**config.mk**
```make
export PLATFORM = ihp-sg13g2
export DESIGN_NAME = frog_jump_render_flat
export DESIGN_NICKNAME = d
export VERILOG_FILES = /design/src/rtl/frog_jump_render_pkg.sv /design/src/rtl/frog_jump_render_if.sv /design/src/rtl/frog_jump_render_btn_sync.sv /design/src/rtl/frog_jump_render.sv /design/src/flat_wrapper.sv
export SDC_FILE = /design/constraint.sdc
export NUM_CORES = 1
export LEC_CHECK = 0
export BUFFER_PORTS_ARGS = -buffer_cell sg13g2_buf_4
export CAP_MARGIN = 20
export CORE_UTILIZATION = 30
export DETAILED_ROUTE_END_ITERATION = 12
export PLACE_DENSITY = 0.47
export SYNTH_ARGS = -nofsm -noshare
export SYNTH_HDL_FRONTEND = slang
export SYNTH_SLANG_ARGS = --single-unit
```
**constraint.sdc**
```tcl
create_clock -name clk -period 1.4 [get_ports clk]
set_clock_uncertainty 0.1 [all_clocks]
set_input_delay 0.07 -clock clk [delete_from_list [all_inputs] [get_ports clk]]
set_output_delay 0.07 -clock clk [all_outputs]
set_load 0.05 [all_outputs]
```
**src/rtl/frog_jump_render_pkg.sv**
```systemverilog
// frog_pkg: shared FSM state type, palette and default geometry for the frog jump renderer
package frog_pkg;
    typedef enum logic [1:0] {IDLE, RISE, FALL} state_t;
    localparam logic [11:0] C_BLACK  = 12'h000;
    localparam logic [11:0] C_FROG   = 12'h0F0;
    localparam logic [11:0] C_GROUND = 12'h840;
    localparam logic [11:0] C_SKY    = 12'h4AF;
    localparam int D_FROG_X   = 304;
    localparam int D_FROG_W   = 32;
    localparam int D_FROG_H   = 32;
    localparam int D_GROUND_Y = 400;
    localparam int D_JUMP_H   = 96;
    localparam int D_STEP     = 4;
endpackage

```
**src/rtl/frog_jump_render_if.sv**
```systemverilog
// frog_jump_render_if: pixel/frame/button inputs and colour/status outputs of the renderer
//   master: drives pix_x, pix_y, pix_v, frame_id, jump_btn; reads rgb, rgb_v, frog_top, airborne
//   slave : the renderer side
interface frog_jump_render_if #(
    parameter int pA = 10,
    parameter int fA = 32
);
    logic [pA-1:0] pix_x;
    logic [pA-1:0] pix_y;
    logic          pix_v;
    logic [fA-1:0] frame_id;
    logic          jump_btn;
    logic [11:0]   rgb;
    logic          rgb_v;
    logic [pA-1:0] frog_top;
    logic          airborne;
    modport master (output pix_x, pix_y, pix_v, frame_id, jump_btn,
                    input  rgb, rgb_v, frog_top, airborne);
    modport slave  (input  pix_x, pix_y, pix_v, frame_id, jump_btn,
                    output rgb, rgb_v, frog_top, airborne);
endinterface

```
**src/rtl/frog_jump_render_btn_sync.sv**
```systemverilog
// btn_sync: two-flop synchroniser for the raw jump button plus a rising-edge detector
//   i_btn  : asynchronous button, high = pressed
//   o_edge : one-cycle pulse on each synchronised rising edge
module btn_sync (
    input  logic clk,
    input  logic rst,
    input  logic i_btn,
    output logic o_edge
);
    logic r_s1, r_s2, r_s3;
    always_ff @(posedge clk or posedge rst) begin
        if (rst) begin
            r_s1 <= 1'b0;
            r_s2 <= 1'b0;
            r_s3 <= 1'b0;
        end else begin
            r_s1 <= i_btn;
            r_s2 <= r_s1;
            r_s3 <= r_s2;
        end
    end
    assign o_edge = r_s2 & ~r_s3;
endmodule

```
**src/rtl/frog_jump_render.sv**
```systemverilog
// frog_jump_render: frame-stepped jump FSM for a frog sprite and a one-cycle-latency pixel renderer
//   clk, rst : pixel clock, asynchronous active-high reset
//   bus      : slave side of frog_jump_render_if (pixel position/valid, frame id, button in;
//              rgb, rgb_v, frog_top, airborne out)
module frog_jump_render
    import frog_pkg::*;
#(
    parameter int pA       = 10,
    parameter int fA       = 32,
    parameter int FROG_X   = D_FROG_X,
    parameter int FROG_W   = D_FROG_W,
    parameter int FROG_H   = D_FROG_H,
    parameter int GROUND_Y = D_GROUND_Y,
    parameter int JUMP_H   = D_JUMP_H,
    parameter int STEP     = D_STEP
)(
    input logic                clk,
    input logic                rst,
    frog_jump_render_if.slave  bus
);
    localparam logic [pA-1:0] GROUND_TOP = pA'(GROUND_Y - FROG_H);
    localparam logic [pA-1:0] APEX       = pA'(GROUND_Y - FROG_H - JUMP_H);
    localparam logic [pA-1:0] STEP_W     = pA'(STEP);
    localparam logic [pA:0]   STEP_E     = (pA+1)'(STEP);

    logic [fA-1:0] r_frame_q;
    state_t        r_state, w_state_nxt;
    logic [pA-1:0] r_top, w_top_nxt, w_dn, w_up;
    logic          r_pending, w_pending_nxt;
    logic          w_tick, w_edge, w_airborne, w_in_frog;
    logic [pA:0]   w_top_e, w_x, w_y;
    logic [11:0]   r_rgb, w_rgb_nxt;
    logic          r_rgb_v;

    btn_sync u_btn_sync (.clk(clk), .rst(rst), .i_btn(bus.jump_btn), .o_edge(w_edge));

    assign w_tick  = bus.frame_id != r_frame_q;
    assign w_top_e = {1'b0, r_top};
    // widened compares keep the saturation test from wrapping near 0 / the top of the range
    assign w_dn = (w_top_e < {1'b0, APEX} + STEP_E) ? APEX : r_top - STEP_W;
    assign w_up = (w_top_e + STEP_E > {1'b0, GROUND_TOP}) ? GROUND_TOP : r_top + STEP_W;

    always_ff @(posedge clk or posedge rst) begin
        if (rst) begin
            r_frame_q <= '0;
            r_state   <= IDLE;
            r_top     <= GROUND_TOP;
            r_pending <= 1'b0;
        end else begin
            r_frame_q <= bus.frame_id;
            r_state   <= w_state_nxt;
            r_top     <= w_top_nxt;
            r_pending <= w_pending_nxt;
        end
    end

    // every move happens on a frame tick, i.e. during blanking, so sprites never tear
    always_comb begin
        w_state_nxt   = r_state;
        w_top_nxt     = r_top;
        w_pending_nxt = 1'b0;
        case (r_state)
            IDLE: begin
                w_top_nxt     = GROUND_TOP;
                w_pending_nxt = r_pending | w_edge;
                if (w_tick && (r_pending || w_edge)) begin
                    w_state_nxt   = RISE;
                    w_pending_nxt = 1'b0;
                    w_top_nxt     = w_dn;
                end
            end
            RISE: if (w_tick) begin
                w_state_nxt = (r_top == APEX) ? FALL : RISE;
                w_top_nxt   = w_dn;
            end
            FALL: if (w_tick) begin
                w_state_nxt = (r_top == GROUND_TOP) ? IDLE : FALL;
                w_top_nxt   = w_up;
            end
            default: w_state_nxt = IDLE;
        endcase
    end

    always_comb w_airborne = (r_state == RISE) || (r_state == FALL);

    assign w_x = {1'b0, bus.pix_x};
    assign w_y = {1'b0, bus.pix_y};
    assign w_in_frog = (w_x >= (pA+1)'(FROG_X)) && (w_x < (pA+1)'(FROG_X + FROG_W)) &&
                       (w_y >= w_top_e) && (w_y < w_top_e + (pA+1)'(FROG_H));
    always_comb w_rgb_nxt = !bus.pix_v ? C_BLACK :
                            w_in_frog ? C_FROG :
                            (w_y >= (pA+1)'(GROUND_Y)) ? C_GROUND : C_SKY;

    always_ff @(posedge clk or posedge rst) begin
        if (rst) begin
            r_rgb   <= C_BLACK;
            r_rgb_v <= 1'b0;
        end else begin
            r_rgb   <= w_rgb_nxt;
            r_rgb_v <= bus.pix_v;
        end
    end

    assign bus.rgb      = r_rgb;
    assign bus.rgb_v    = r_rgb_v;
    assign bus.frog_top = r_top;
    assign bus.airborne = w_airborne;
endmodule

```
**src/flat_wrapper.sv**
```systemverilog
// flat-port wrapper written by rule: the top's interface ports become plain ports
module frog_jump_render_flat import frog_pkg::*;
#(
    parameter int pA       = 10,
    parameter int fA       = 32,
    parameter int FROG_X   = D_FROG_X,
    parameter int FROG_W   = D_FROG_W,
    parameter int FROG_H   = D_FROG_H,
    parameter int GROUND_Y = D_GROUND_Y,
    parameter int JUMP_H   = D_JUMP_H,
    parameter int STEP     = D_STEP
)
  (clk, rst, bus_pix_x, bus_pix_y, bus_pix_v, bus_frame_id, bus_jump_btn, bus_rgb, bus_rgb_v, bus_frog_top, bus_airborne);
  frog_jump_render_if #(.pA(pA), .fA(fA)) bus_i ();
  input logic clk;
  input logic rst;
  input wire logic [$bits(bus_i.pix_x)-1:0] bus_pix_x;
  input wire logic [$bits(bus_i.pix_y)-1:0] bus_pix_y;
  input wire logic [$bits(bus_i.pix_v)-1:0] bus_pix_v;
  input wire logic [$bits(bus_i.frame_id)-1:0] bus_frame_id;
  input wire logic [$bits(bus_i.jump_btn)-1:0] bus_jump_btn;
  output wire logic [$bits(bus_i.rgb)-1:0] bus_rgb;
  output wire logic [$bits(bus_i.rgb_v)-1:0] bus_rgb_v;
  output wire logic [$bits(bus_i.frog_top)-1:0] bus_frog_top;
  output wire logic [$bits(bus_i.airborne)-1:0] bus_airborne;
  assign bus_i.pix_x = bus_pix_x;
  assign bus_i.pix_y = bus_pix_y;
  assign bus_i.pix_v = bus_pix_v;
  assign bus_i.frame_id = bus_frame_id;
  assign bus_i.jump_btn = bus_jump_btn;
  assign bus_rgb = bus_i.rgb;
  assign bus_rgb_v = bus_i.rgb_v;
  assign bus_frog_top = bus_i.frog_top;
  assign bus_airborne = bus_i.airborne;
  frog_jump_render #(.pA(pA), .fA(fA), .FROG_X(FROG_X), .FROG_W(FROG_W), .FROG_H(FROG_H), .GROUND_Y(GROUND_Y), .JUMP_H(JUMP_H), .STEP(STEP)) u_core (.clk(clk), .rst(rst), .bus(bus_i));
endmodule
```
==> results.txt, run 1 <==
drc violations -> 0
Via density -> 5.44
Critical Path End Type -> flip-flop
first-pass GRT wire length -> 19900 um
maximum VDD drop -> 9080 uV
Slew @ Worst Pin -> 0.237 ns
fraction of layout cells with a size suffix above 1 -> 22.7%
port buffer count -> 73
Tcrit/Tclk final -> 110%
Yosys reg bits -> 54
Post-Synthesis Mean Instance Area -> 16.2 um2
Crit. Startpoint -> u_core.r_frame_q[21]
Place WS -> -0.141 ns
Die H -> 170 um
TritonCTS clock tree -> done
die area -> 28900 um2
CP max FO -> 7
WS Path Type -> flip-flop to flip-flop
area share of the largest cell type after synthesis -> 48.3%
I/O pins -> 80
Worst Path Required -> 1.42 ns
Reg clk slew, reported paths -> 0.05 ns
Site Rows -> 35
H-Tree Depth -> 3
Skew-Pair Late Insertion Delay -> 0.24 ns
antenna viol nets, final -> 0
GRT Total Usage -> 5.98%
DR pass1 iterations -> 4
RSZ-0062 raised after global routing -> yes
placed cells -> 472
Util after Layout -> 44.7%
synth top area cells -> dfrbpq_1 48%, xor2_1 8.5%, o21ai_1 4.5%, a221oi_1 4.2%, a21oi_1 3.6%
pwr dens -> 655 nW/um2
pins over their fanout limit -> 0
Initial Util -> 30.8%
nature of the critical path startpoint -> flip-flop
nets -> 583
TAP cells -> 0
core area -> 17800 um2
Mapped Area -> 5470 um2
final worst setup slack -> -0.143 ns
max_cap viols -> 0
Non-Filler Instances -> 532
Slew Limit Fails -> 0
vias in the first global route -> 3208
count of cell types in the netlist -> 34
HPWL after DPL -> 9690 um
Fillers -> 1102
total power -> 5200 uW
Tmin final -> 1.54 ns
Routed WL -> 12100 um
Max-slew headroom -> 90.6%
R2R setup slack -> -0.14 ns
GRT overflow -> 0
final hold viol count -> 0
Routability Congestion -> 0.505
crit path DAT -> 1.56 ns
status -> finished with violations
1st-iter DRT viols -> 173
pin count of the biggest net entering global routing -> 9
Die Wd -> 170 um
root buf cell -> buf_4
synth warn -> 1
Critical Path End -> u_core.bus.frog_top[3]
worst r2r src -> u_core.r_frame_q[21]
cell taking the most area after synthesis -> dfrbpq_1
Reg2Reg Depth -> 9
final setup fails -> 16
routed vias -> 2895
CTS Sinks -> 54
RR Endpoint -> u_core.bus.frog_top[3]
TritonCTS Buffers -> 9
antenna violations before repair -> 0
Routed WL per cell -> 22.7 um
Area growth, synth to finish -> 45.1%
Clock Path Buffers -> 2
n_diodes -> 0
FMAX -> 648 MHz
leakage power -> 0.665 uW
Min-Delay Path Class -> input pin to flip-flop
Syn Inst Count -> 338
failing checks -> setup timing
post-synthesis sequential area ratio -> 48.3%
==> cell usage in the layout, fill, tap and decap left out, drive strengths merged, types with 4 or more instances in the layout <==
| cell | synthesis | routed |
|---|---|---|
| a21o | 7 | 7 |
| a21oi | 23 | 23 |
| a221oi | 16 | 16 |
| a22oi | 5 | 5 |
| and2 | 9 | 9 |
| and4 | 4 | 4 |
| buf | 21 | 178 |
| dfrbpq | 54 | 54 |
| dlygate4sd3 | 0 | 34 |
| inv | 20 | 22 |
| nand2 | 25 | 25 |
| nand2b | 10 | 10 |
| nand3 | 9 | 9 |
| nand4 | 6 | 6 |
| nor2 | 27 | 27 |
| nor3 | 12 | 12 |
| nor4 | 11 | 11 |
| o21ai | 27 | 27 |
| or2 | 5 | 5 |
| xor2 | 32 | 32 |
==> layer usage <==
metal / vias up / wire length, um / track usage, %
Metal1: 1607 / - / -
Metal2: 1254 / 6840 / 15.6
Metal3: 34 / 5050 / 9.08
Metal4: 0 / 194 / 0
Metal5: - / 0 / 0
==> registers in the layout, summed over array words and instances (netlist names), 2 cells and up <==
name and count:
u_core.r_state 2, u_core.r_frame_q 32, u_core.bus.rgb 5, u_core.bus.frog_top 10
==> cells in the mapped netlist <==
cell type,number
nor3_1,12
and4_1,3
or3_1,3
nand2b_1,10
buf_1,17
buf_4,1
a22oi_1,5
dfrbpq_1,54
and4_2,1
a221oi_1,16
tielo,1
nor2_2,1
a21oi_2,1
nand4_1,6
inv_2,1
and3_1,3
nand3b_1,2
nor2_1,26
and2_1,9
nand3_1,9
xnor2_1,2
inv_4,1
xor2_1,32
inv_1,18
nor2b_1,3
nand2_1,25
buf_2,1
a21o_1,7
o21ai_1,27
a21oi_1,22
buf_8,2
or2_1,5
mux2_1,1
nor4_1,11
==> cell families (layout without fill, tap and decap cells) <==
logic type      Yosys count  count (layout)  synth area share, %
compound gates           78              78                 15.2
xor+xnor                 34              34                 9.02
mux                       1               1                0.332
buf+inv                  41             234                 5.67
other cells               1               2                0.133
simple gates            129             129                 21.3
flops                    54              54                 48.3
==> worst min-delay path by stage <==
stage / from / end / slack (ns) / cells past startpoint
2_1_floorplan: bus_pix_v / u_core.bus.rgb_v / 0.002 / 0
3_3_place_gp: bus_jump_btn / u_core.u_btn_sync.r_s1 / 0.07 / 1
3_5_place_dp: bus_jump_btn / u_core.u_btn_sync.r_s1 / 0.07 / 1
4_1_cts: bus_pix_y[7] / u_core.bus.rgb[11] / 0.02 / 5
5_1_grt: bus_pix_y[7] / u_core.bus.rgb[11] / 0.05 / 5
6_report: bus_pix_y[7] / u_core.bus.rgb[11] / 0.03 / 5
==> critical path: stages (launching register included) <==
cell and delay [ns]:
dfrbpq_1 0.18, xor2_1 0.10, nor4_2 0.18, buf_1 0.11
nand4_1 0.08, buf_2 0.10, o21ai_1 0.14, a21oi_2 0.17
a221oi_1 0.17, nand3_1 0.09
==> area by class of cell <==
type,instances,area (um2),share of cell area [%]
Sequential cell,54,2650,33.4
Tie cell,2,14.5,0.183
Timing Repair Buffer,198,2330,29.3
Multi-Input combinational cell,242,2640,33.2
Clock inverter,2,10.9,0.137
Clock buffer,14,167,2.10
Inverter,20,123,1.55
==> where the power goes <==
part / switching [uW] / internal [uW]
sequential: 101 / 2280
combinational: 1220 / 969
clock: 349 / 282
==> through the flow <==
stage               area, um2  TNS, ns  hold slack (ns)
floorplan                5580   -0.271          0.00223
detailed placement       7080    -1.55           0.0664
global placement         7080    -1.30           0.0668
global route             7940    -3.34           0.0485
CTS                      7910    -1.72           0.0216
finish                   7940    -1.41           0.0334
==> timing repair <==
| action | in CTS | in global routing |
|---|---|---|
| setup endpoints to repair | 17 | 18 |
| pin swaps | 14 | 18 |
| setup buffers | 7 | 5 |
| hold buffers | 34 | 0 |
| endpoints found under the hold margin | 39 | 0 |
| resized for setup | 9 | 5 |
No activity file was read; power rests on OpenSTA's default activity.
==> run 2, diff against run 1 <==
- CORE_MARGIN: default -> 25
==> run 2 against run 1 <==
Effect of this change: the flow still finishes with violations (setup timing); critical path depth decreased by 1; worst hold slack improved by 0.0072 ns; non-clock buffer count fell by 8; die area is 18% higher; critical path type unchanged; largest cell class unchanged; highest routed layer unchanged.
==> results.txt, run 2 (synthesis results as in run 1) <==
max FFs per register -> 32
Top reg by flops -> u_core.r_frame_q
Die Wd -> 185 um
Die H -> 185 um
fraction of layout cells with a size suffix above 1 -> 22.1%
Reg clk slew, reported paths -> 0.06 ns
nets -> 575
Switching Fraction -> 32.2%
Reg2Reg Depth -> 8
FMAX -> 646 MHz
Initial Util -> 30.8%
Routed WL per cell -> 24.8 um
Max-slew headroom -> 90.1%
Skew-Pair Late Insertion Delay -> 0.23 ns
Tmin final -> 1.55 ns
Clock Path Buffers -> 2
Via density -> 5.49
Routed WL -> 13000 um
worst r2r src -> u_core.r_frame_q[3]
Area growth, synth to finish -> 43.2%
GRT Total Usage -> 5.19%
CP max FO -> 5
Site Rows -> 35
leakage power -> 0.669 uW
antenna viol nets, final -> 0
DR pass1 iterations -> 5
1st-iter DRT viols -> 112
core area -> 17800 um2
die area -> 34200 um2
pins over their fanout limit -> 0
WS Path Type -> flip-flop to flip-flop
Comb pwr share -> 41.4%
H-Tree Depth -> 3
maximum VDD drop -> 8940 uV
pin count of the biggest net entering global routing -> 9
Slew @ Worst Pin -> 0.247 ns
root buf cell -> buf_4
RR Endpoint -> u_core.bus.frog_top[6]
sw power -> 1660 uW
commonest non-fill, non-tap cell in the layout -> buf_4
Routability Congestion -> 0.494
Slew Limit Fails -> 0
final setup fails -> 17
max_cap viols -> 0
vias in the first global route -> 3091
n_diodes -> 0
TritonCTS Buffers -> 9
failing checks -> setup timing
RSZ-0062 raised after global routing -> yes
nature of the critical path startpoint -> flip-flop
status -> finished with violations
GRT overflow -> 0
TAP cells -> 0
total power -> 5150 uW
worst hold slack -> 0.0406 ns
Critical Path End Type -> flip-flop
placed cell areas -> 6990 um2
port buffer count -> 73
Finished Cell Area -> 7840 um2
routed vias -> 2876
HPWL after DPL -> 10400 um
Min-Delay Path Class -> input pin to asynchronous set/reset pin
TritonCTS clock tree -> done
first-pass GRT wire length -> 20200 um
final hold viol count -> 0
crit path DAT -> 1.56 ns
R2R setup slack -> -0.15 ns
most frequent cells in the layout -> 83 x buf_4, 81 x buf_1, 49 x dfrbpq_1, 34 x dlygate4sd3_1, 32 x xor2_1
antenna violations before repair -> 0
Pint -> 3490 uW
Tcrit/Tclk final -> 111%
drc violations -> 0
pwr dens -> 657 nW/um2
I/O pins -> 80
sequential share of power -> 46.4%
CTS Sinks -> 54
Clock Power Share -> 12.2%
Worst Path Required -> 1.42 ns
final worst setup slack -> -0.149 ns
[run 2: cell types whose count changed in the layout (fill, tap and decap cells not counted), sizes merged]
cell,before,now
buf,178,170
[run 2: worst max path at each step]
stage	start	end	slack (ns)
2_1_floorplan	u_core.bus.frog_top[2]	u_core.bus.rgb[6]	-0.06
6_report	u_core.r_frame_q[3]	u_core.bus.frog_top[6]	-0.15
5_1_grt	u_core.r_frame_q[3]	u_core.bus.frog_top[6]	-0.30
4_1_cts	u_core.r_frame_q[12]	u_core.bus.frog_top[7]	-0.16
3_5_place_dp	u_core.r_frame_q[18]	u_core.bus.frog_top[6]	-0.14
3_3_place_gp	u_core.r_frame_q[18]	u_core.bus.frog_top[8]	-0.12
[run 2: layout make-up]
cell class                      count  area, um2
Clock buffer                       14        167
Clock inverter                      2       10.9
Fill cell                        1107       9940
Inverter                           20        123
Multi-Input combinational cell    242       2630
Sequential cell                    54       2650
Tie cell                            2       14.5
Timing Repair Buffer              190       2240
[run 2: through the flow]
stage               instances  TNS, ns  worst slack, ns  utilization [%]
detailed placement        464    -1.47           -0.137             39.3
global route              524    -3.79           -0.302             44.1
global placement          464    -1.28           -0.122             39.3
finish                    524    -1.31           -0.149             44.1
floorplan                 339   -0.271          -0.0636                -
CTS                       523    -1.49           -0.159             44.0
[run 2: metal layers]
layer	routed length [um]	share of wire, %	track usage [%]
Metal2	7080	55	13.3
Metal3	5570	43	8.07
Metal4	311	2.4	0
Metal5	0	0	0
[run 2: power groups by stage]
stage	Sequential (uW)	Combinational, uW	Clock, uW
4_1_cts	2390	2130	661
2_1_floorplan	2430	1220	0
3_5_place_dp	2420	1990	0
3_3_place_gp	2410	1990	0
5_1_grt	2410	2370	713
6_report	2390	2130	626
[run 2: repair_timing]
action	CTS	global route
setup buffers	10	2
gates resized for setup	9	1
endpoints found under the setup margin	17	18
pin swaps	24	5
endpoints found under the hold margin	39	0
hold buffers	34	0
gates cloned	0	0
[run 2: critical path, stage by stage (launching register included)]
cell and delay, ns:
dfrbpq_1 0.18, xor2_1 0.10, nor4_2 0.19, nand4_1 0.20, o21ai_1 0.19, buf_1 0.17
nand3_1 0.14, a22oi_1 0.12, a21oi_1 0.05
==> run 3, diff against run 2 <==
- BUFFER_PORTS_ARGS: -buffer_cell sg13g2_buf_4 -> default
- DONT_BUFFER_PORTS: default -> 1
- PLACE_DENSITY: 0.47 -> 0.42
==> run 3 against run 2 <==
Effect of this change: die area stayed put; largest cell class is now multi-input combinational cells; the flow still finishes with violations (setup timing); critical endpoint is now u_core.bus.frog_top[7]; combinational power is 8% lower; highest routed layer unchanged; wire length is 2.2% lower; total power is 2.8% lower; via count is 3.2% lower.
==> results.txt, run 3 (synthesis results as in run 1) <==
drc violations -> 0
Worst Path Required -> 1.40 ns
Tcrit/Tclk final -> 109%
leakage power -> 0.702 uW
commonest non-fill, non-tap cell in the layout -> buf_1
failing checks -> setup timing
RSZ-0062 raised after global routing -> yes
root buf cell -> buf_4
nets -> 532
I/O pins -> 80
most frequent cells in the layout -> 98 x buf_1, 49 x dfrbpq_1, 37 x dlygate4sd3_1, 32 x xor2_1, 27 x o21ai_1
Initial Util -> 30.8%
Slew @ Worst Pin -> 0.427 ns
Slew Limit Fails -> 0
final setup fails -> 15
Fillers -> 1141
Crit. Startpoint -> u_core.r_frame_q[11]
placed cell areas -> 6150 um2
Max-slew headroom -> 83.0%
final worst setup slack -> -0.123 ns
Top reg by flops -> u_core.r_frame_q
CTS Sinks -> 54
max FFs per register -> 32
Die H -> 185 um
crit path DAT -> 1.53 ns
Routed WL per cell -> 26.4 um
Util after Layout -> 39.9%
maximum VDD drop -> 9900 uV
vias in the first global route -> 2935
TritonCTS Buffers -> 9
Tmin final -> 1.52 ns
nature of the critical path startpoint -> flip-flop
Min-Delay Path Class -> input pin to flip-flop
hold path start -> bus_pix_x[8]
worst r2r src -> u_core.r_frame_q[11]
max_cap viols -> 0
Site Rows -> 35
final hold viol count -> 0
Finished Cell Area -> 7090 um2
WS Path Type -> flip-flop to flip-flop
1st-iter DRT viols -> 131
GRT Total Usage -> 5.06%
pin count of the biggest net entering global routing -> 11
Skew-Pair Late Insertion Delay -> 0.24 ns
FMAX -> 656 MHz
CP max FO -> 7
first-pass GRT wire length -> 19700 um
GRT overflow -> 0
Area growth, synth to finish -> 29.5%
H-Tree Depth -> 3
TritonCTS clock tree -> done
Die Wd -> 185 um
DR pass1 iterations -> 4
die area -> 34200 um2
pwr dens -> 707 nW/um2
Via density -> 5.79
antenna viol nets, final -> 0
Reg clk slew, reported paths -> 0.05 ns
pins over their fanout limit -> 0
FF+latch area -> 2650 um2
area of the multi-input gates -> 2660 um2
TAP cells -> 0
Routability Congestion -> 0.482
status -> finished with violations
n_diodes -> 0
antenna violations before repair -> 0
Clock Path Buffers -> 2
fraction of layout cells with a size suffix above 1 -> 12.1%
routed vias -> 2783
Routed WL -> 12700 um
HPWL after DPL -> 9990 um
Critical Path End Type -> flip-flop
port buffer count -> 0
core area -> 17800 um2
[run 3: changes by cell type in the layout (fill, tap and decap cells not counted), moves of 3 or more]
cell,delta
buf_1,+17
buf_4,-72
dlygate4sd3_1,+3
nor3_2,+3
nor3_1,-3
buf_2,+8
[run 3: where the power goes]
part           internal, uW  switching (uW)
Clock                   282             361
Combinational           798            1160
Sequential             2280             126
Total                  3360            1650
[run 3: final timing paths]
kind,to,slack [ns],cells past startpoint
hold / removal,u_core.bus.rgb[4],0.02,5
min in group asynchronous,u_core.bus.frog_top[8],0.09,2
setup reg to reg,u_core.bus.frog_top[7],-0.12,8
setup / recovery,u_core.bus.frog_top[7],-0.12,8
hold reg to reg,u_core.u_btn_sync.r_s2,0.10,0
max in group asynchronous,u_core.r_frame_q[31],0.79,3
[run 3: routing by layer]
layer | GRT usage [%] | wire length, um
Metal5 | 0 | 0
Metal4 | 0.0132 | 150
Metal3 | 7.77 | 5280
Metal2 | 13.0 | 7260
[run 3: what timing repair did]
item / 4_1_cts / 5_1_grt
hold buffers: 37 / 0
setup endpoints to repair: 17 / 18
gates resized for setup: 14 / 7
hold endpoints to repair: 39 / 0
setup buffers: 9 / 6
gates cloned: 0 / 0
pin swaps: 16 / 17
[run 3: worst max-delay path, stage by stage, from the launching register on]
cell	delay, ns
dfrbpq_1	0.18
xor2_1	0.10
nor4_2	0.19
nand4_1	0.21
o21ai_1	0.19
a21oi_2	0.17
buf_2	0.12
a21oi_1	0.07
a221oi_1	0.07
[run 3: layout make-up]
class / instances / area share (%)
multi-input cells: 242 / 37.5
flip-flops and latches: 54 / 37.4
repair buffers: 147 / 20.6
clock buffers: 14 / 2.35
inverters: 20 / 1.74
tie cells: 2 / 0.205
clock inverters: 2 / 0.154
[run 3: metrics by stage]
| step | hold slack, ns | total power (uW) | setup TNS (ns) | std cells | setup WS [ns] |
|---|---|---|---|---|---|
| after floorplan | 0.00223 | 3650 | -0.271 | 339 | -0.0636 |
| after global placement | 0.00255 | 4280 | -1.90 | 418 | -0.165 |
| after detailed placement | 0.00256 | 4270 | -1.87 | 418 | -0.153 |
| after CTS | 0.00276 | 5040 | -1.52 | 477 | -0.141 |
| after global routing | 0.0118 | 5330 | -3.54 | 481 | -0.280 |
| final | 0.0194 | 5010 | -1.16 | 481 | -0.123 |
